===== src/rtl/pea_pkg.sv =====
// ----------------------------------------------------------------------------
// pea_pkg : shared constants and types for the streaming PE array.
// Revision: 1.0
// ----------------------------------------------------------------------------
`default_nettype none

package pea_pkg;

   localparam int N_BITS          = 32;
   localparam int COLLECTOR_DEPTH = 4;

   typedef enum logic [1:0] {
      COL_IDLE  = 2'd0,
      COL_RUN   = 2'd1,
      COL_DRAIN = 2'd2,
      COL_DONE  = 2'd3
   } collector_state_t;

endpackage

`default_nettype wire


===== src/rtl/s_res_fifo.sv =====
// ----------------------------------------------------------------------------
// s_res_fifo : synchronous FIFO with flush and fill count, no fall-through.
// Revision: 1.0
// ----------------------------------------------------------------------------
`default_nettype none

module s_res_fifo #(
   parameter int WIDTH = 33,
   parameter int DEPTH = 4
) (
   input  logic                       clk_i,
   input  logic                       rst_i,
   input  logic                       flush_i,
   input  logic                       push_i,
   input  logic [WIDTH-1:0]           wdata_i,
   input  logic                       pop_i,
   output logic [WIDTH-1:0]           rdata_o,
   output logic                       valid_o,
   output logic [$clog2(DEPTH):0]     fill_o
);

   localparam int AW = $clog2(DEPTH);
   localparam int FW = AW + 1;

   logic [WIDTH-1:0] mem [DEPTH];
   logic [AW-1:0]    wr_ptr;
   logic [AW-1:0]    rd_ptr;
   logic [FW-1:0]    count;
   logic             do_push;
   logic             do_pop;

   assign do_push = push_i && (count != FW'(DEPTH));
   assign do_pop  = pop_i && (count != '0);

   // Pointers wrap naturally because DEPTH is a power of two.
   always_ff @(posedge clk_i) begin
      if (rst_i || flush_i) begin
         wr_ptr <= '0;
         rd_ptr <= '0;
         count  <= '0;
      end else begin
         if (do_push) wr_ptr <= wr_ptr + AW'(1);
         if (do_pop)  rd_ptr <= rd_ptr + AW'(1);
         case ({do_push, do_pop})
            2'b10:   count <= count + FW'(1);
            2'b01:   count <= count - FW'(1);
            default: count <= count;
         endcase
      end
   end

   always_ff @(posedge clk_i) begin
      if (do_push) mem[wr_ptr] <= wdata_i;
   end

   assign valid_o = (count != '0);
   assign rdata_o = valid_o ? mem[rd_ptr] : '0;
   assign fill_o  = count;

endmodule

`default_nettype wire


===== src/rtl/s_pe_res_collector.sv =====
// ----------------------------------------------------------------------------
// s_pe_res_collector : buffers PE array results, drives array backpressure,
// tags the final word and pulses completion. Revision: 1.0
// ----------------------------------------------------------------------------
`default_nettype none

module s_pe_res_collector
   import pea_pkg::*;
#(
   parameter int N_BITS = pea_pkg::N_BITS,
   parameter int DEPTH  = pea_pkg::COLLECTOR_DEPTH,
   parameter int LEN_W  = 16
) (
   input  logic                       clk_i,
   input  logic                       rst_i,
   input  logic                       start_i,
   input  logic                       abort_i,
   input  logic [LEN_W-1:0]           cfg_len_i,
   input  logic [N_BITS-1:0]          pe_res_i,
   input  logic                       pe_valid_i,
   output logic                       pea_ready_o,
   output logic [N_BITS-1:0]          out_data_o,
   output logic                       out_valid_o,
   output logic                       out_last_o,
   input  logic                       out_ready_i,
   output logic                       done_o,
   output logic                       busy_o,
   output logic [$clog2(DEPTH):0]     fill_o
);

   localparam int FW = $clog2(DEPTH) + 1;

   collector_state_t state_q;
   collector_state_t state_d;
   logic [LEN_W-1:0] len_q;
   logic [LEN_W-1:0] acc_cnt;
   logic [LEN_W-1:0] acc_nxt;
   logic             push;
   logic             pop;
   logic             last_push;
   logic [N_BITS:0]  head;

   assign acc_nxt   = acc_cnt + LEN_W'(1);
   assign push      = pe_valid_i && pea_ready_o && !abort_i;
   assign last_push = push && (acc_nxt == len_q);
   assign pop       = out_valid_o && out_ready_i && !abort_i;

   s_res_fifo #(
      .WIDTH (N_BITS + 1),
      .DEPTH (DEPTH)
   ) u_fifo (
      .clk_i   (clk_i),
      .rst_i   (rst_i),
      .flush_i (abort_i),
      .push_i  (push),
      .wdata_i ({last_push, pe_res_i}),
      .pop_i   (pop),
      .rdata_o (head),
      .valid_o (out_valid_o),
      .fill_o  (fill_o)
   );

   assign out_data_o = head[N_BITS-1:0];
   assign out_last_o = head[N_BITS];

   always_ff @(posedge clk_i) begin
      if (rst_i) state_q <= COL_IDLE;
      else       state_q <= state_d;
   end

   always_ff @(posedge clk_i) begin
      if (rst_i) begin
         len_q   <= '0;
         acc_cnt <= '0;
      end else if (state_q == COL_IDLE && start_i && !abort_i) begin
         len_q   <= cfg_len_i;
         acc_cnt <= '0;
      end else if (push) begin
         acc_cnt <= acc_nxt;
      end
   end

   always_comb begin
      state_d = state_q;
      if (abort_i) begin
         state_d = COL_IDLE;
      end else begin
         case (state_q)
            COL_IDLE:  if (start_i) state_d = (cfg_len_i != '0) ? COL_RUN : COL_DONE;
            COL_RUN:   if (last_push) state_d = COL_DRAIN;
            COL_DRAIN: if (pop && out_last_o) state_d = COL_DONE;
            COL_DONE:  state_d = COL_IDLE;
            default:   state_d = COL_IDLE;
         endcase
      end
   end

   // Ready looks only at registered occupancy, keeping out_ready_i off this path.
   always_comb begin
      pea_ready_o = 1'b0;
      busy_o      = 1'b0;
      done_o      = 1'b0;
      case (state_q)
         COL_RUN: begin
            pea_ready_o = (fill_o < FW'(DEPTH));
            busy_o      = 1'b1;
         end
         COL_DRAIN: busy_o = 1'b1;
         COL_DONE:  done_o = 1'b1;
         default: ;
      endcase
   end

endmodule

`default_nettype wire


===== config.mk =====
export PLATFORM = asap7
export DESIGN_NAME = s_pe_res_collector
export DESIGN_NICKNAME = d
export VERILOG_FILES = /design/src/rtl/pea_pkg.sv /design/src/rtl/s_res_fifo.sv /design/src/rtl/s_pe_res_collector.sv
export SDC_FILE = /design/constraint.sdc
export NUM_CORES = 1
export LEC_CHECK = 0
export BUFFER_PORTS_ARGS = -buffer_cell BUFx4_ASAP7_75t_R
export CAP_MARGIN = 20
export CORE_UTILIZATION = 50
export CORNER = BC
export CTS_CLUSTER_SIZE = 28
export DETAILED_ROUTE_END_ITERATION = 8
export PLACE_DENSITY = 0.82
export SLEW_MARGIN = 20
export SYNTH_ARGS = -nofsm -noshare
export SYNTH_HDL_FRONTEND = slang
export SYNTH_SLANG_ARGS = --single-unit

===== constraint.sdc =====
# times in ps, capacitances in fF
create_clock -name clk_i -period 679 [get_ports clk_i]
set_input_delay 67.9 -clock clk_i [delete_from_list [all_inputs] [get_ports clk_i]]
set_output_delay 67.9 -clock clk_i [all_outputs]
set_load 2 [all_outputs]

===== asap7_excerpts/config.mk =====
# Excerpt of asap7/config.mk
# A value set with ?= is a default, which the design's own settings replace.
export DONT_USE_CELLS          = *x1p*_ASAP7* *xp*_ASAP7*
export DONT_USE_CELLS          += SDF* ICG*
export IO_PLACER_H             ?= M4
export IO_PLACER_V             ?= M5
export PLACE_DENSITY ?= 0.60
export MIN_ROUTING_LAYER       ?= M2
export MIN_CLK_ROUTING_LAYER   ?= M4
export MAX_ROUTING_LAYER       ?= M7

===== asap7_excerpts/tech.lef =====
# Excerpt of asap7/lef/asap7_tech_1x_201209.lef
LAYER M2
  TYPE ROUTING ;
  DIRECTION HORIZONTAL ;
  WIDTH 0.018 ;
  PITCH 0.045 0.036 ;
END M2
LAYER M3
  TYPE ROUTING ;
  DIRECTION VERTICAL ;
  PITCH 0.036 ;
  WIDTH 0.018 ;
END M3
LAYER M4
  TYPE ROUTING ;
  DIRECTION HORIZONTAL ;
  PITCH 0.048 ;
  WIDTH 0.024 ;
END M4
LAYER M5
  TYPE ROUTING ;
  DIRECTION VERTICAL ;
  PITCH 0.048 ;
  WIDTH 0.024 ;
END M5
LAYER M6
  TYPE ROUTING ;
  DIRECTION HORIZONTAL ;
  PITCH 0.064 ;
  WIDTH 0.032 ;
END M6
LAYER M7
  TYPE ROUTING ;
  DIRECTION VERTICAL ;
  PITCH 0.064 ;
  WIDTH 0.032 ;
  TYPE ROUTING ;
  DIRECTION VERTICAL ;
END M7
# Excerpt of asap7/lef/asap7sc7p5t_28_R_1x_220121a.lef
SITE asap7sc7p5t
  CLASS CORE ;
  SIZE 0.054 BY 0.270 ;
END asap7sc7p5t

===== asap7_excerpts/setRC.tcl =====
# Excerpt of asap7/setRC.tcl
# Resistance in kohm and capacitance in fF, per um of wire. Final timing uses extracted values instead.
set_layer_rc -layer M2 -resistance 4.62311E-02 -capacitance 1.84542E-01
set_layer_rc -layer M3 -resistance 3.63251E-02 -capacitance 1.53955E-01
set_layer_rc -layer M4 -resistance 2.03083E-02 -capacitance 1.89434E-01
set_layer_rc -layer M5 -resistance 1.93005E-02 -capacitance 1.71593E-01
set_layer_rc -layer M6 -resistance 1.18619E-02 -capacitance 1.76146E-01
set_layer_rc -layer M7 -resistance 1.25311E-02 -capacitance 1.47030E-01
set_wire_rc -signal -resistance 3.23151E-02 -capacitance 1.73323E-01
set_wire_rc -clock -resistance 5.13971E-02 -capacitance 1.44549E-01

===== asap7_excerpts/cells.lib =====
/* Parts of the Liberty data used for synthesis and timing (excerpt, values as in the source).
   Cells: for some kinds of gate, the type with the most total area after synthesis of the first
   run. Some cells of the worst setup path after synthesis of the first run are included. Some of
   that path's arcs have their delay table, in full. Further tables are examples, with their first
   few index points only. All files have the units and conditions of the first. Other cells,
   attributes and tables are omitted. */
/* asap7/lib/NLDM/asap7sc7p5t_AO_RVT_FF_nldm_211120.lib.gz */
library (asap7sc7p5t_AO_RVT_FF_nldm_211120) {
  delay_model : table_lookup;
  capacitive_load_unit (1,ff);
  leakage_power_unit : "1pW";
  time_unit : "1ps";
  voltage_unit : "1V";
  input_threshold_pct_fall : 50;
  input_threshold_pct_rise : 50;
  nom_temperature : 0;
  nom_voltage : 0.77;
  output_threshold_pct_fall : 50;
  output_threshold_pct_rise : 50;
  slew_lower_threshold_pct_fall : 10;
  slew_lower_threshold_pct_rise : 10;
  slew_upper_threshold_pct_fall : 90;
  slew_upper_threshold_pct_rise : 90;
  operating_conditions (PVT_0P77V_0C) {
    process : 1;
    temperature : 0;
    voltage : 0.77;
  }
  power_lut_template (power_template_7x7_x1) {
    variable_1 : input_transition_time;
    variable_2 : total_output_net_capacitance;
  }
  cell (AO21x1_ASAP7_75t_R) {
    area : 0.08748;
    leakage_power () {
      value : 82.0151;
    }
    pin (Y) {
      direction : output;
      function : "(A1 * A2) + (B)";
      internal_power () {
        related_pin : "B";
        when : "(!A1 * !A2)";
        rise_power (power_template_7x7_x1) {
          index_1 ("5, 10, 20");
          index_2 ("0.72, 1.44");
          values ( \
            "0.124563, 0.130423", \
            "0.118582, 0.123404", \
            "0.11508, 0.119451" \
          );
        }
      }
    }
    pin (A1) {
      direction : input;
      capacitance : 0.620008;
    }
    pin (A2) {
      direction : input;
      capacitance : 0.634173;
    }
    pin (B) {
      direction : input;
      capacitance : 0.634463;
    }
  }
}
/* asap7/lib/NLDM/asap7sc7p5t_OA_RVT_FF_nldm_211120.lib.gz */
library (asap7sc7p5t_OA_RVT_FF_nldm_211120) {
  cell (OA211x2_ASAP7_75t_R) {
    area : 0.11664;
    leakage_power () {
      value : 109.87;
    }
    pin (Y) {
      direction : output;
      function : "(A1 * B * C) + (A2 * B * C)";
    }
    pin (A1) {
      direction : input;
      capacitance : 0.541166;
    }
    pin (A2) {
      direction : input;
      capacitance : 0.570419;
    }
    pin (B) {
      direction : input;
      capacitance : 0.437017;
    }
    pin (C) {
      direction : input;
      capacitance : 0.447261;
    }
  }
}
/* asap7/lib/NLDM/asap7sc7p5t_SIMPLE_RVT_FF_nldm_211120.lib.gz */
library (asap7sc7p5t_SIMPLE_RVT_FF_nldm_250407) {
  lu_table_template (delay_template_7x7) {
    variable_1 : input_net_transition;
    variable_2 : total_output_net_capacitance;
  }
  cell (AND5x1_ASAP7_75t_R) {
    area : 0.11664;
    pin (Y) {
      direction : output;
      function : "(A * B * C * D * E)";
      timing () {
        related_pin : "E";
        timing_sense : positive_unate;
        timing_type : combinational;
        cell_rise (delay_template_7x7) {
          index_1 ("5, 10, 20, 40, 80, 160, 320");
          index_2 ("5.76, 11.52, 23.04, 46.08, 92.16, 184.32, 368.64");
          values ( \
            "43.2578, 59.1709, 89.6439, 150.047, 270.696, 511.982, 994.54", \
            "43.8972, 59.8088, 90.289, 150.695, 271.353, 512.637, 995.199", \
            "44.9093, 60.8201, 91.3055, 151.713, 272.375, 513.65, 996.222", \
            "46.409, 62.3741, 92.8587, 153.265, 273.958, 515.273, 997.767", \
            "48.3382, 64.4848, 95.0437, 155.468, 276.129, 517.412, 999.794", \
            "50.8556, 67.048, 97.7565, 158.387, 279.02, 520.261, 1002.79", \
            "53.7411, 70.4502, 101.435, 162.136, 283.054, 524.286, 1006.66" \
          );
        }
      }
    }
    pin (A) {
      direction : input;
      capacitance : 0.565781;
    }
    pin (B) {
      direction : input;
      capacitance : 0.521039;
    }
    pin (C) {
      direction : input;
      capacitance : 0.519626;
    }
    pin (D) {
      direction : input;
      capacitance : 0.519304;
    }
    pin (E) {
      direction : input;
      capacitance : 0.560405;
    }
  }
  cell (NAND2x1_ASAP7_75t_R) {
    area : 0.08748;
    cell_leakage_power : 73.0228;
    leakage_power () {
      value : 73.0228;
    }
    pin (Y) {
      direction : output;
      function : "(!A) + (!B)";
    }
    pin (A) {
      direction : input;
      capacitance : 1.07898;
    }
    pin (B) {
      direction : input;
      capacitance : 1.08055;
    }
  }
  cell (NOR2x1_ASAP7_75t_R) {
    area : 0.08748;
    cell_leakage_power : 45.8729;
    leakage_power () {
      value : 45.8729;
    }
    pin (Y) {
      direction : output;
      function : "(!A * !B)";
    }
    pin (A) {
      direction : input;
      capacitance : 1.08944;
    }
    pin (B) {
      direction : input;
      capacitance : 1.10419;
    }
  }
  cell (XOR2x2_ASAP7_75t_R) {
    area : 0.16038;
    pin (Y) {
      direction : output;
      function : "(A * !B) + (!A * B)";
      timing () {
        related_pin : "A";
        timing_sense : non_unate;
        timing_type : combinational;
        cell_rise (delay_template_7x7) {
          index_1 ("5, 10, 20, 40, 80, 160, 320");
          index_2 ("1.44, 2.88, 5.76, 11.52, 23.04, 46.08, 92.16");
          values ( \
            "23.4709, 26.0977, 30.5693, 38.6187, 54.0005, 84.4399, 145.205", \
            "24.9618, 27.5928, 32.0635, 40.1134, 55.4939, 85.9426, 146.701", \
            "27.5547, 30.1879, 34.6614, 42.7134, 58.1006, 88.5449, 149.304", \
            "31.3886, 34.001, 38.463, 46.5056, 61.9142, 92.3565, 153.093", \
            "37.0121, 39.6316, 44.0942, 52.1406, 67.5065, 97.9539, 158.701", \
            "45.4209, 48.0438, 52.5235, 60.5976, 75.9754, 106.402, 167.142", \
            "58.165, 60.816, 65.3113, 73.4073, 88.825, 119.302, 180.009" \
          );
        }
      }
    }
    pin (A) {
      direction : input;
      capacitance : 0.995826;
    }
    pin (B) {
      direction : input;
      capacitance : 1.08174;
    }
  }
}
/* asap7/lib/NLDM/asap7sc7p5t_SEQ_RVT_FF_nldm_220123.lib */
library (asap7sc7p5t_SEQ_RVT_FF_nldm_220123) {
  lu_table_template (delay_template_7x7) {
    variable_1 : input_net_transition;
    variable_2 : total_output_net_capacitance;
  }
  power_lut_template (passive_power_template_7x1) {
    variable_1 : input_transition_time;
  }
  cell (DFFHQNx1_ASAP7_75t_R) {
    area : 0.2916;
    leakage_power () {
      value : 150.698;
    }
    pin (QN) {
      direction : output;
      function : "IQN";
      timing () {
        related_pin : "CLK";
        timing_sense : non_unate;
        timing_type : rising_edge;
        cell_fall (delay_template_7x7) {
          index_1 ("5, 10, 20, 40, 80, 160, 320");
          index_2 ("0.72, 1.44, 2.88, 5.76, 11.52, 23.04, 46.08");
          values ( \
            "32.221, 35.789, 41.5655, 50.4255, 65.2031, 92.4605, 145.878", \
            "33.746, 37.3171, 43.095, 51.954, 66.7169, 93.9906, 147.409", \
            "36.461, 40.0331, 45.8049, 54.6668, 69.46, 96.7046, 150.123", \
            "40.3932, 43.9543, 49.7248, 58.5865, 73.3693, 100.627, 154.045", \
            "45.564, 49.1282, 54.8955, 63.7651, 78.5317, 105.809, 159.231", \
            "52.3004, 55.8437, 61.6145, 70.4879, 85.2735, 112.537, 165.966", \
            "60.604, 64.1543, 69.9242, 78.7897, 93.5819, 120.861, 174.31" \
          );
        }
      }
    }
    pin (CLK) {
      direction : input;
      capacitance : 0.52201;
      internal_power () {
        when : "(!D * !QN)";
        fall_power (passive_power_template_7x1) {
          index_1 ("5, 10, 20");
          values ( \
            "0.729938, 0.724046, 0.718802" \
          );
        }
      }
    }
    pin (D) {
      direction : input;
      capacitance : 0.62135;
    }
    ff (IQN,IQNN) {
      clocked_on : "CLK";
      next_state : "!D";
    }
  }
}

## Use of the excerpt's cells after synthesis of the first run

Instances and area:

| cell | number | area of all instances (um^2) |
|---|---|---|
| DFFHQNx1 | 175 | 51.030 |
| AO21x1 | 139 | 12.160 |
| NOR2x1 | 139 | 12.160 |
| OA211x2 | 89 | 10.381 |
| NAND2x1 | 95 | 8.311 |
| XOR2x2 | 18 | 2.887 |
| AND5x1 | 4 | 0.467 |
| types not in the excerpt (21) | 312 | 26.375 |
| total | 971 | 123.770 |

## Slew, load and delay along the worst setup path after synthesis of the first run

OpenSTA, ideal clock, no wires.

- Kind: flip-flop to flip-flop
- Clock arrival at the launching flip-flop: 0.0 ps

Arc by arc:

| cell | pins | transitions | input slew (ps) | load capacitance (fF) | cell delay (ps) |
|---|---|---|---|---|---|
| DFFHQNx1 | CLK -> QN | rise -> fall | 0.0 | 1.33 | 33.7 |
| BUFx6f | A -> Y | fall -> fall | 16.7 | 6.00 | 17.2 |
| OR4x1 | B -> Y | fall -> fall | 8.7 | 0.58 | 23.9 |
| BUFx2 | A -> Y | fall -> fall | 9.5 | 7.71 | 23.2 |
| OR4x1 | C -> Y | fall -> fall | 22.0 | 3.80 | 38.1 |
| XOR2x2 | A -> Y | fall -> rise | 25.3 | 0.56 | 27.0 |
| AND5x1 | E -> Y | rise -> rise | 6.6 | 0.56 | 29.1 |
| AND5x1 | E -> Y | rise -> rise | 11.4 | 3.15 | 36.8 |
| OA21x2 | A1 -> Y | rise -> rise | 26.1 | 0.62 | 19.9 |

- Arrival time: 248.8 ps
- Required time: 663.9 ps
- Setup slack: 415.1 ps

==> results of run 1 <==
[cells by family after synthesis]
| family | Yosys count |
|---|---|
| buf+inv | 158 |
| compound gates | 279 |
| flops | 175 |
| simple gates | 316 |
| xor+xnor | 43 |
[final cells by class]
cell class	count	area [um^2]	share of cell area
tap	114	3.32	0.0241
clock buffer	21	4.16	0.0301
sequential	175	51.1	0.370
clock inverter	10	1.78	0.0129
multi-input combinational	638	63.6	0.461
inverter	88	3.85	0.0279
timing repair buffer	96	10.2	0.0741
[sequential cells by signal, summed over array words and instances (netlist names), named ones only]
signal,cells
u_fifo.wr_ptr,2
u_fifo.rd_ptr,2
u_fifo.fill_o,3
len_q,16
acc_cnt,16
state_q,2
u_fifo.mem,132
[synth_stat cells (14+ instances only)]
cell type,n
NOR2x1,139
DFFHQNx1,175
XNOR2x2,24
OA211x2,89
INVx1,88
AND3x1,19
NAND2x1,95
AO21x1,139
OR3x1,18
BUFx2,59
OA21x2,39
OR4x1,14
XOR2x2,18
[power by group through the flow]
stage          Combinational [uW]  Clock (uW)  Sequential (uW)
6_report                      152         346              470
4_1_cts                       152         349              471
5_1_grt                       159         360              472
3_3_place_gp                  150           0              483
3_5_place_dp                  152           0              484
2_1_floorplan                 125           0              481
[worst max-delay path by stage]
stage                             from                 endpoint  slack [ps]  depth (start not counted)
2_1_floorplan  acc_cnt[1]$_SDFFE_PP0P_  state_q[1]$_SDFFE_PP0P_         415                          8
3_3_place_gp                 flip-flop           out_data_o[20]         308                          4
3_5_place_dp                 flip-flop           out_data_o[16]         308                          4
4_1_cts                      flip-flop           out_data_o[16]         240                          4
5_1_grt                      flip-flop            out_data_o[4]         215                          4
6_report                     flip-flop            out_data_o[6]         233                          4
[stage by stage]
stage / util / instance area (um^2) / std cells / total power, uW
finish: 0.572 / 138 / 1142 / 969
global route: 0.572 / 138 / 1142 / 991
CTS: 0.572 / 138 / 1142 / 972
detailed placement: 0.548 / 132 / 1111 / 635
global placement: 0.545 / 131 / 1109 / 634
floorplan: - / 124 / 971 / 606
[cell usage in the layout (no fill, tap or decap), types with 18 or more instances in the layout]
cell and n:
AO21x1 139, BUFx4 94, DFFHQNx1 174, INVx1 88, NAND2x1 95, NOR2x1 139, OA211x2 89, OA21x2 39
OR3x1 18, XNOR2x2 24, XOR2x2 18
[per-layer routing]
| metal | wire length (um) | vias up | track usage |
|---|---|---|---|
| M4 | 140 | 64 | 0.0215 |
| M6 | 0 | 0 | 0 |
| M3 | 977 | 360 | 0.152 |
| M7 | 0 | - | 0 |
| M1 | - | 3322 | - |
| M2 | 898 | 4297 | 0.196 |
| M5 | 80 | 0 | 0.0290 |
==> metrics.md, run 1 <==
| Metric | Value |
|---|---|
| Outcome | finished, final reports clean |
| Area growth, synth to finish | 11.5% |
| Vias | 8043 |
| Count of pins over their slew limit | 0 |
| YS warnings | 1 |
| Std-Cell Rows | 57 |
| CP max-delay cell | DFFHQNx1 |
| Final wirelength | 2.10 mm |
| Number of library cell types mapped by synthesis | 28 |
| Avg Cell Area, Syn | about 0.13 um^2 |
| Detailed placer's ending HPWL | 1.40 mm |
| Family with the most delay on the worst path | buffers and inverters |
| Nets@finish | 1070 |
| Per-cell routed wire length | around 1.8 um |
| Hold wc startpoint | pe_res_i[30] |
| Leak | 0.0921 uW |
| Hold EP | u_fifo.mem[3][30]$_DFFE_PP_ |
| Clock sinks | approximately 180 |
| Critical path required time | 611 ps |
| Leading area contributor after synthesis | DFFHQNx1 |
| Ys async rst share | 0 |
| Mapped Nets | 1025 |
| Mapped Cells | 971 |
| Clock power frac | 0.358 |
| Max Freq | roughly 2200 MHz |
| Final number of setup-violating endpoints | 0 |
| Min Hold Slack | 24.1 ps |
| Ant diodes | 0 |
| Switch share | 0.254 |
| Filler Cells Inserted | 1192 |
| Final min period | 446 ps |
| # resized after CTS | 0 |
| Max_slew headroom | 0.151 |
| Clock Path Buffers | 2 |
| Post-synth top flop | DFFHQNx1 |
| Final hold violations | 0 |
| Max stage delay on crit path | 98 ps |
| Vias in the first global route | 7313 |
| Die Area | 314 um^2 |
| Tightest Pin Transition | 272 ps |
| Worst-path clk slew | around 15 ps |
| Setup bufs post-CTS | 0 |
| Largest net degree at the start of global routing | 68 |
| Cell chain of the critical path | INVx1 -> OA211x2 -> OA21x2 -> BUFx4 |
| Synth top area share | 0.412 |
| Synthesized flop and latch total | 175 |
| Critical Path Sink Type | primary output |
| Share of cells above drive strength 1 | 0.312 |
| Via density | between 7 and 8 |
| Die height | 17.7 um |
| Pwr dens | 7020 nW/um^2 |
| Setup slack after layout | 233 ps |
| Worst setup SP type | flip-flop |
| Starting Density | 0.514 |
| XOR/XNOR share of the synthesized area | 0.0558 |
| Post-CTS Hold Fix Bufs | 0 |
| Min-Delay Path Class | primary input to flip-flop |
| Clock latency on the worst-skew pair | roughly 64 ps |
| H-tree depth | 4 |
| Net Sw Power | approximately 250 uW |
| RSZ-0062 raised after global routing | false |
| Sequential cell fraction of total power | 0.485 |
| Reg-to-reg critical path endpoint | u_fifo.mem[0][5]$_DFFE_PP_ |
| Simple-gate portion of the synthesized area | 0.231 |
| Remaining DRCs | 0 |
| Core area | 241 um^2 |
| CTS tree | built |
| GRT Resource Usage Total | 0.0813 |
| WHS Path Cells | 2 |
| Chip Width | between 15 and 20 um |
| Mapped Area | ~120 um^2 |
| Maximum fanout along the worst path | 34 |
| First-pass DRT Iterations | 3 |
| Starting DRT DRC Count | about 130 |
| Num CTS Buffers | 17 |
| Total grt overflow | 0 |
| Critical path class | flip-flop to primary output |
| Buf/Inv on CP | 2 |
| Register-to-register setup slack | 336 ps |
| Maximum vdd drop | 2500 uV |
| First-pass GRT wire length | 3.43 mm |
| Largest family of logic cells by synthesized area | simple AND/OR/NAND/NOR gates |
| GPL Wtd Cong | 0.534 |
| ANT nets after route | 0 |
| Post-synthesis sequential area ratio | 0.412 |
| Crit path DAT | 378 ps |
| Clock root buffer | BUFx4 |
| Top cells by area, synth | DFFHQNx1, AO21x1, NOR2x1, OA211x2, NAND2x1 |
| Setup TNS | 0 ps |
| Buffers added on ports | 93 |
| Adder-cell share of the synthesized area | 0 |
| Comb power frac | 0.157 |
| Pre-CTS setup slack | 308 ps |
| Compound-Gate Fraction of Synth Area | 0.227 |
| Internal | 723 uW |
| Crit share post-route | 0.657 |
| Final Skew | 5.44 ps |
| Num ports | 94 |
| R2R depth | 5 |
| Reg2Reg Launch Point | state_q[0]$_SDFFE_PP0P_ |
| Max cap viols | 0 |
No activity file was read; power rests on OpenSTA's default activity.
==> inputs of run 2 (changes only) <==
- clock period: 679 -> 430 ps (I/O delays scaled with it)
==> run 2 against run 1 <==
Net effect: global-route usage up 0.39 points; total power up 73%; count of clock-buffer cells in the layout up 6; final cell count up 4.0%; design area up 3.0%; core utilization up 1.7 points; worst hold slack worse by 21 ps; register-to-register slack worse by 230 ps; die area unchanged; first-iteration DRC count up 40%; setup slack worse by 140 ps; largest power group unchanged; highest routed layer is now M6.
==> metrics.md, run 2 (synthesis results as in run 1) <==
| Metric | Value |
|---|---|
| GPL Wtd Cong | 0.533 (about the same) |
| Max_slew headroom | 0.504 (+0.353) |
| Die Area | 314 um^2 (unchanged) |
| Per-cell routed wire length | 1.85 um (+0.94%) |
| Max stage delay on crit path | 83 ps (-15 ps) |
| Maximum vdd drop | 5510 uV (+120%) |
| Buf/Inv on CP | 2 (unchanged) |
| Commonest non-fill, non-tap cell in the layout | DFFHQNx1 |
| GR peak layer | M2 |
| Count of pins over their slew limit | 0 (unchanged) |
| M2 WL | 904 um (+0.67%) |
| Filler Cells Inserted | 1195 (+0.25%) |
| Min Hold Slack | 2.93 ps (-21.2 ps) |
| Pwr dens | 11800 nW/um^2 (+68%) |
| Std-Cell Rows | 57 (unchanged) |
| Final number of setup-violating endpoints | 0 (unchanged) |
| Commonest non-fill, non-tap cells in the layout | DFFHQNx1, NOR2x1, AO21x1 |
| Worst setup SP type | flip-flop |
| Die height | 17.7 um (unchanged) |
| Max reg flops | 132 (unchanged) |
| Final wirelength | 2.20 mm (+5.0%) |
| Area growth, synth to finish | 14.8% |
| Num CTS Buffers | 17 (unchanged) |
| # resized after CTS | 0 (unchanged) |
| Cell chain of the critical path | BUFx6f -> OA211x2 -> OA21x2 -> BUFx4 |
| Total grt overflow | 0 (unchanged) |
| Pre-CTS setup slack | 135 ps (-172 ps) |
| Starting DRT DRC Count | 188 (+40%) |
| First-pass GRT wire length | 3.59 mm (+4.6%) |
| Critical path class | flip-flop to primary output |
| Nets@finish | 1115 (+4.2%) |
| Final Skew | 6.30 ps (+0.859 ps) |
| Detailed placer's ending HPWL | 1.42 mm (+1.7%) |
| Max Freq | approximately 3000 MHz |
| Final hold violations | 0 (unchanged) |
| Clock Path Buffers | 2 (unchanged) |
| ANT nets after route | 0 (unchanged) |
| Ant diodes | 0 (unchanged) |
| Setup TNS | 0 ps (unchanged) |
| Top Registers | u_fifo.mem (132), acc_cnt (16), len_q (16) |
| Critical path required time | 387 ps (-224 ps) |
| Max cap viols | 0 (unchanged) |
| Total power | 1670 uW (+73%) |
| Worst-path clk slew | 13 ps (-2 ps) |
| Chip Width | 17.7 um (unchanged) |
| Outcome | finished, final reports clean |
| Via density | 6.93 (-1.6%) |
| Crit path DAT | 291 ps (-87 ps) |
| Share of cells above drive strength 1 | 0.342 (+0.0295) |
| Vias | 8234 (+2.4%) |
| CP max-delay cell | DFFHQNx3 |
| First-pass DRT Iterations | 4 (+1) |
| Family with the most delay on the worst path | flip-flops |
| Clock sinks | 175 (unchanged) |
| Crit share post-route | 0.777 |
| Maximum fanout along the worst path | 71 (+110%) |
| RSZ-0062 raised after global routing | false |
| M4 routed WL | 196 um (+40%) |
| H-tree depth | 4 (unchanged) |
| Multi-input logic area | 63.6 um^2 (unchanged) |
| Setup slack after layout | 96.0 ps (-137 ps) |
| Num ports | 94 (unchanged) |
| Clock latency on the worst-skew pair | 66 ps (about the same) |
| Tightest Pin Transition | 159 ps (-113 ps) |
| Min-Delay Path Class | primary input to flip-flop |
| Reg with most FFs | u_fifo.mem |
| Clock root buffer | BUFx4 |
| Post-CTS Hold Fix Bufs | 14 (+14) |
| Setup bufs post-CTS | 0 (unchanged) |
| Routed M3 length | 1.05 mm (+7.1%) |
| Reg area | 51.1 um^2 (unchanged) |
| Critical Path Sink Type | primary output |
| Remaining DRCs | 0 (unchanged) |
| M3 Use GR | 0.160 (+0.00798) |
| Grt M2 use | 0.210 (+0.0140) |
| CTS tree | built |
| Buffers added on ports | 93 (unchanged) |
| Core area | 241 um^2 (unchanged) |
| Largest net degree at the start of global routing | 72 (+5.9%) |
| GRT Resource Usage Total | 0.0852 (+0.00394) |
| M4 GRT Util | 0.0224 (+0.000861) |
| Starting Density | 0.514 (unchanged) |
| Final min period | 334 ps |
| Vias in the first global route | 7551 (+3.3%) |
| Leak | 0.0955 uW (+3.6%) |
run 2: final timing paths:
kind | start | to | slack [ps] | cells after the start
worst max register to register | state_q[0]$_SDFFE_PP0P_ | u_fifo.mem[1][21]$_DFFE_PP_ | 109 | 6
worst min-delay path | pe_res_i[13] | u_fifo.mem[3][13]$_DFFE_PP_ | 3 | 2
worst max-delay path | flip-flop | out_data_o[3] | 96 | 4
worst min register to register | u_fifo.fill_o[1]$_SDFFE_PP0P_ | u_fifo.fill_o[2]$_SDFFE_PP0P_ | 48 | 2
run 2: final cells by class:
cell class | count | area share
tap | 114 | 0.0234
clock buffer | 27 | 0.0457
clock inverter | 5 | 0.00328
timing repair buffer | 141 | 0.0940
inverter | 88 | 0.0271
multi-input combinational | 638 | 0.447
sequential | 175 | 0.359
run 2: metal layers:
metal  part of all wire  up-vias
M7                    0        -
M6               0.0014        0
M5                0.023        2
M4                0.089       63
M3                 0.48      410
M2                 0.41     4346
M1                    -     3413
run 2: power by group:
| part | switching [uW] | internal, uW |
|---|---|---|
| Sequential | 45.6 | 698 |
| Clock | 244 | 439 |
| Combinational | 84.5 | 160 |
run 2: metrics by stage:
step	std cells	cell area, um^2	utilization
2_1_floorplan	971	124	-
3_3_place_gp	1117	132	0.549
3_5_place_dp	1117	132	0.549
4_1_cts	1163	140	0.582
5_1_grt	1188	142	0.590
6_report	1188	142	0.590
==> inputs of run 3 (changes only) <==
- clock period: 430 -> 330 ps (I/O delays scaled with it)
==> run 3 against run 2 <==
Net effect: combinational power rose by 34%; largest power group unchanged; final cell count rose by 4.0%; design area rose by 2.7%; clock power rose by 16%; setup slack got worse by 73 ps; critical path depth did not move; global-route usage barely moved; count of clock-buffer cells in the layout fell by 6; sequential cell count did not move; critical path type unchanged; highest routed layer is now M5.
==> metrics.md, run 3 (synthesis results as in run 1) <==
| Metric | Value |
|---|---|
| Commonest non-fill, non-tap cell in the layout | DFFHQNx1 |
| Min-Delay Path Class | primary input to flip-flop |
| # resized after CTS | 0 (unchanged) |
| Filler Cells Inserted | 1214 (+1.6%) |
| Critical path class | flip-flop to primary output |
| Starting Density | 0.514 (unchanged) |
| Clock sinks | 175 (unchanged) |
| Num ports | 94 (unchanged) |
| RSZ-0062 raised after global routing | false |
| M2 WL | 909 um (+0.55%) |
| Setup TNS | 0 ps (unchanged) |
| M4 routed WL | 174 um (-11%) |
| Leak | 0.0976 uW (+2.3%) |
| Routed M3 length | 1.04 mm (-0.29%) |
| Post-CTS Hold Fix Bufs | 64 (+50) |
| Setup bufs post-CTS | 0 (unchanged) |
| Core area | 241 um^2 (unchanged) |
| Starting DRT DRC Count | 184 (-2.1%) |
| Reg with most FFs | u_fifo.mem |
| Remaining DRCs | 0 (unchanged) |
| Final Skew | 5.37 ps (-0.935 ps) |
| Via density | 6.88 (-0.72%) |
| Maximum fanout along the worst path | 33 (-54%) |
| Count of pins over their slew limit | 0 (unchanged) |
| Final hold violations | 0 (unchanged) |
| Clock root buffer | BUFx4 |
| Total power | 2090 uW (+25%) |
| GPL Wtd Cong | 0.555 (+4.1%) |
| Tightest Pin Transition | 164 ps (+5.08 ps) |
| Chip Width | 17.7 um (unchanged) |
| Clock latency on the worst-skew pair | 65 ps (about the same) |
| Clock Path Buffers | 2 (unchanged) |
| Clock power frac | 0.381 (-0.028) |
| Maximum vdd drop | 6910 uV (+25%) |
| Final wirelength | 2.20 mm (-0.18%) |
| Buffers added on ports | 93 (unchanged) |
| Die Area | 314 um^2 (unchanged) |
| Die height | 17.7 um (unchanged) |
| Max cap viols | 0 (unchanged) |
| Switch share | 0.255 (+0.0309) |
| Commonest non-fill, non-tap cells in the layout | DFFHQNx1, NOR2x1, AO21x1 |
| Worst setup SP type | flip-flop |
| Outcome | finished, final reports clean |
| CTS tree | built |
| Detailed placer's ending HPWL | 1.41 mm (-1.0%) |
| Pwr dens | 14300 nW/um^2 (+22%) |
| H-tree depth | 4 (unchanged) |
| Reg area | 51.1 um^2 (unchanged) |
| Top Registers | u_fifo.mem (132), acc_cnt (16), len_q (16) |
| Largest net degree at the start of global routing | 45 (-38%) |
| Worst-path clk slew | 16 ps (+3 ps) |
| Critical Path Sink Type | primary output |
| Comb power frac | 0.156 (+0.010) |
| Register-to-register setup slack | 45 ps (-64 ps) |
| Final number of setup-violating endpoints | 0 (unchanged) |
| Internal | 1560 uW (+20%) |
| Std-Cell Rows | 57 (unchanged) |
| First-pass GRT wire length | 3.60 mm (+0.28%) |
| Sequential cell fraction of total power | 0.463 (+0.018) |
| Num CTS Buffers | 17 (unchanged) |
| Vias | 8505 (+3.3%) |
| Share of cells above drive strength 1 | 0.370 (+0.0282) |
| Max_slew headroom | 0.488 (-0.0159) |
| Max reg flops | 132 (unchanged) |
| Vias in the first global route | 7856 (+4.0%) |
| Nets@finish | 1163 (+4.3%) |
| Total grt overflow | 0 (unchanged) |
| GRT Resource Usage Total | 0.0853 (about the same) |
| Final min period | 307 ps |
| Ant diodes | 0 (unchanged) |
| Crit share post-route | 0.930 |
| Critical path required time | 297 ps (-90 ps) |
| ANT nets after route | 0 (unchanged) |
| Per-cell routed wire length | 1.78 um (-4.1%) |
| Crit path DAT | 274 ps (-17 ps) |
| Max Freq | 3260 MHz |
| Multi-input logic area | 63.6 um^2 (unchanged) |
| Area growth, synth to finish | 18.0% |
| First-pass DRT Iterations | 4 (unchanged) |
| Net Sw Power | 532 uW (+42%) |
[run 3: cell count changes in the layout (fill, tap and decap cells not counted), sizes merged]
cell     delta
BUF        +42
CKINVDC     +5
INV         +1
[run 3: through the flow]
stage	hold WS [ps]	std cells	utilization	instance area (um^2)	setup slack, ps
after global routing	0.150	1236	0.606	146	12.1
after detailed placement	47.4	1126	0.553	133	47.6
after CTS	0.140	1222	0.602	145	21.9
after floorplan	36.6	971	-	124	66.1
after global placement	46.1	1126	0.553	133	51.4
final	2.77	1236	0.606	146	23.1
[run 3: critical path: stages, from the launching register on]
cell      delay, ps
DFFHQNx1         40
INVx1            58
OA211x2          62
OA21x2           18
BUFx4            19
[run 3: worst paths after layout]
kind | start | endpoint | cells after the start
min | pe_res_i[24] | u_fifo.mem[0][24]$_DFFE_PP_ | 3
min reg2reg | u_fifo.rd_ptr[0]$_SDFFE_PP0P_ | flip-flop | 2
max | flip-flop | out_data_o[8] | 4
max reg2reg | acc_cnt[1]$_SDFFE_PP0P_ | state_q[1]$_SDFFE_PP0P_ | 6
[run 3: area by class of cell]
cell class | instances | share of cell area
Multi-Input combinational cell | 638 | 0.435
Clock buffer | 21 | 0.0315
Sequential cell | 175 | 0.350
Tap cell | 114 | 0.0228
Clock inverter | 11 | 0.0168
Inverter | 88 | 0.0264
Timing Repair Buffer | 189 | 0.118
[run 3: layer usage]
metal,GRT usage,vias up,part of all wire
M1,-,3509,-
M2,0.200,4554,0.41
M3,0.167,373,0.47
M4,0.0215,69,0.079
M5,0.0281,0,0.032
M6,0,0,0
M7,0,-,0
[run 3: power groups by stage]
| stage | sequential [uW] | clock (uW) | combinational (uW) |
|---|---|---|---|
| finish | 967 | 795 | 326 |
| CTS | 968 | 799 | 323 |
| detailed placement | 995 | 0 | 304 |
| global route | 970 | 825 | 341 |
| global placement | 994 | 0 | 302 |
| floorplan | 990 | 0 | 256 |
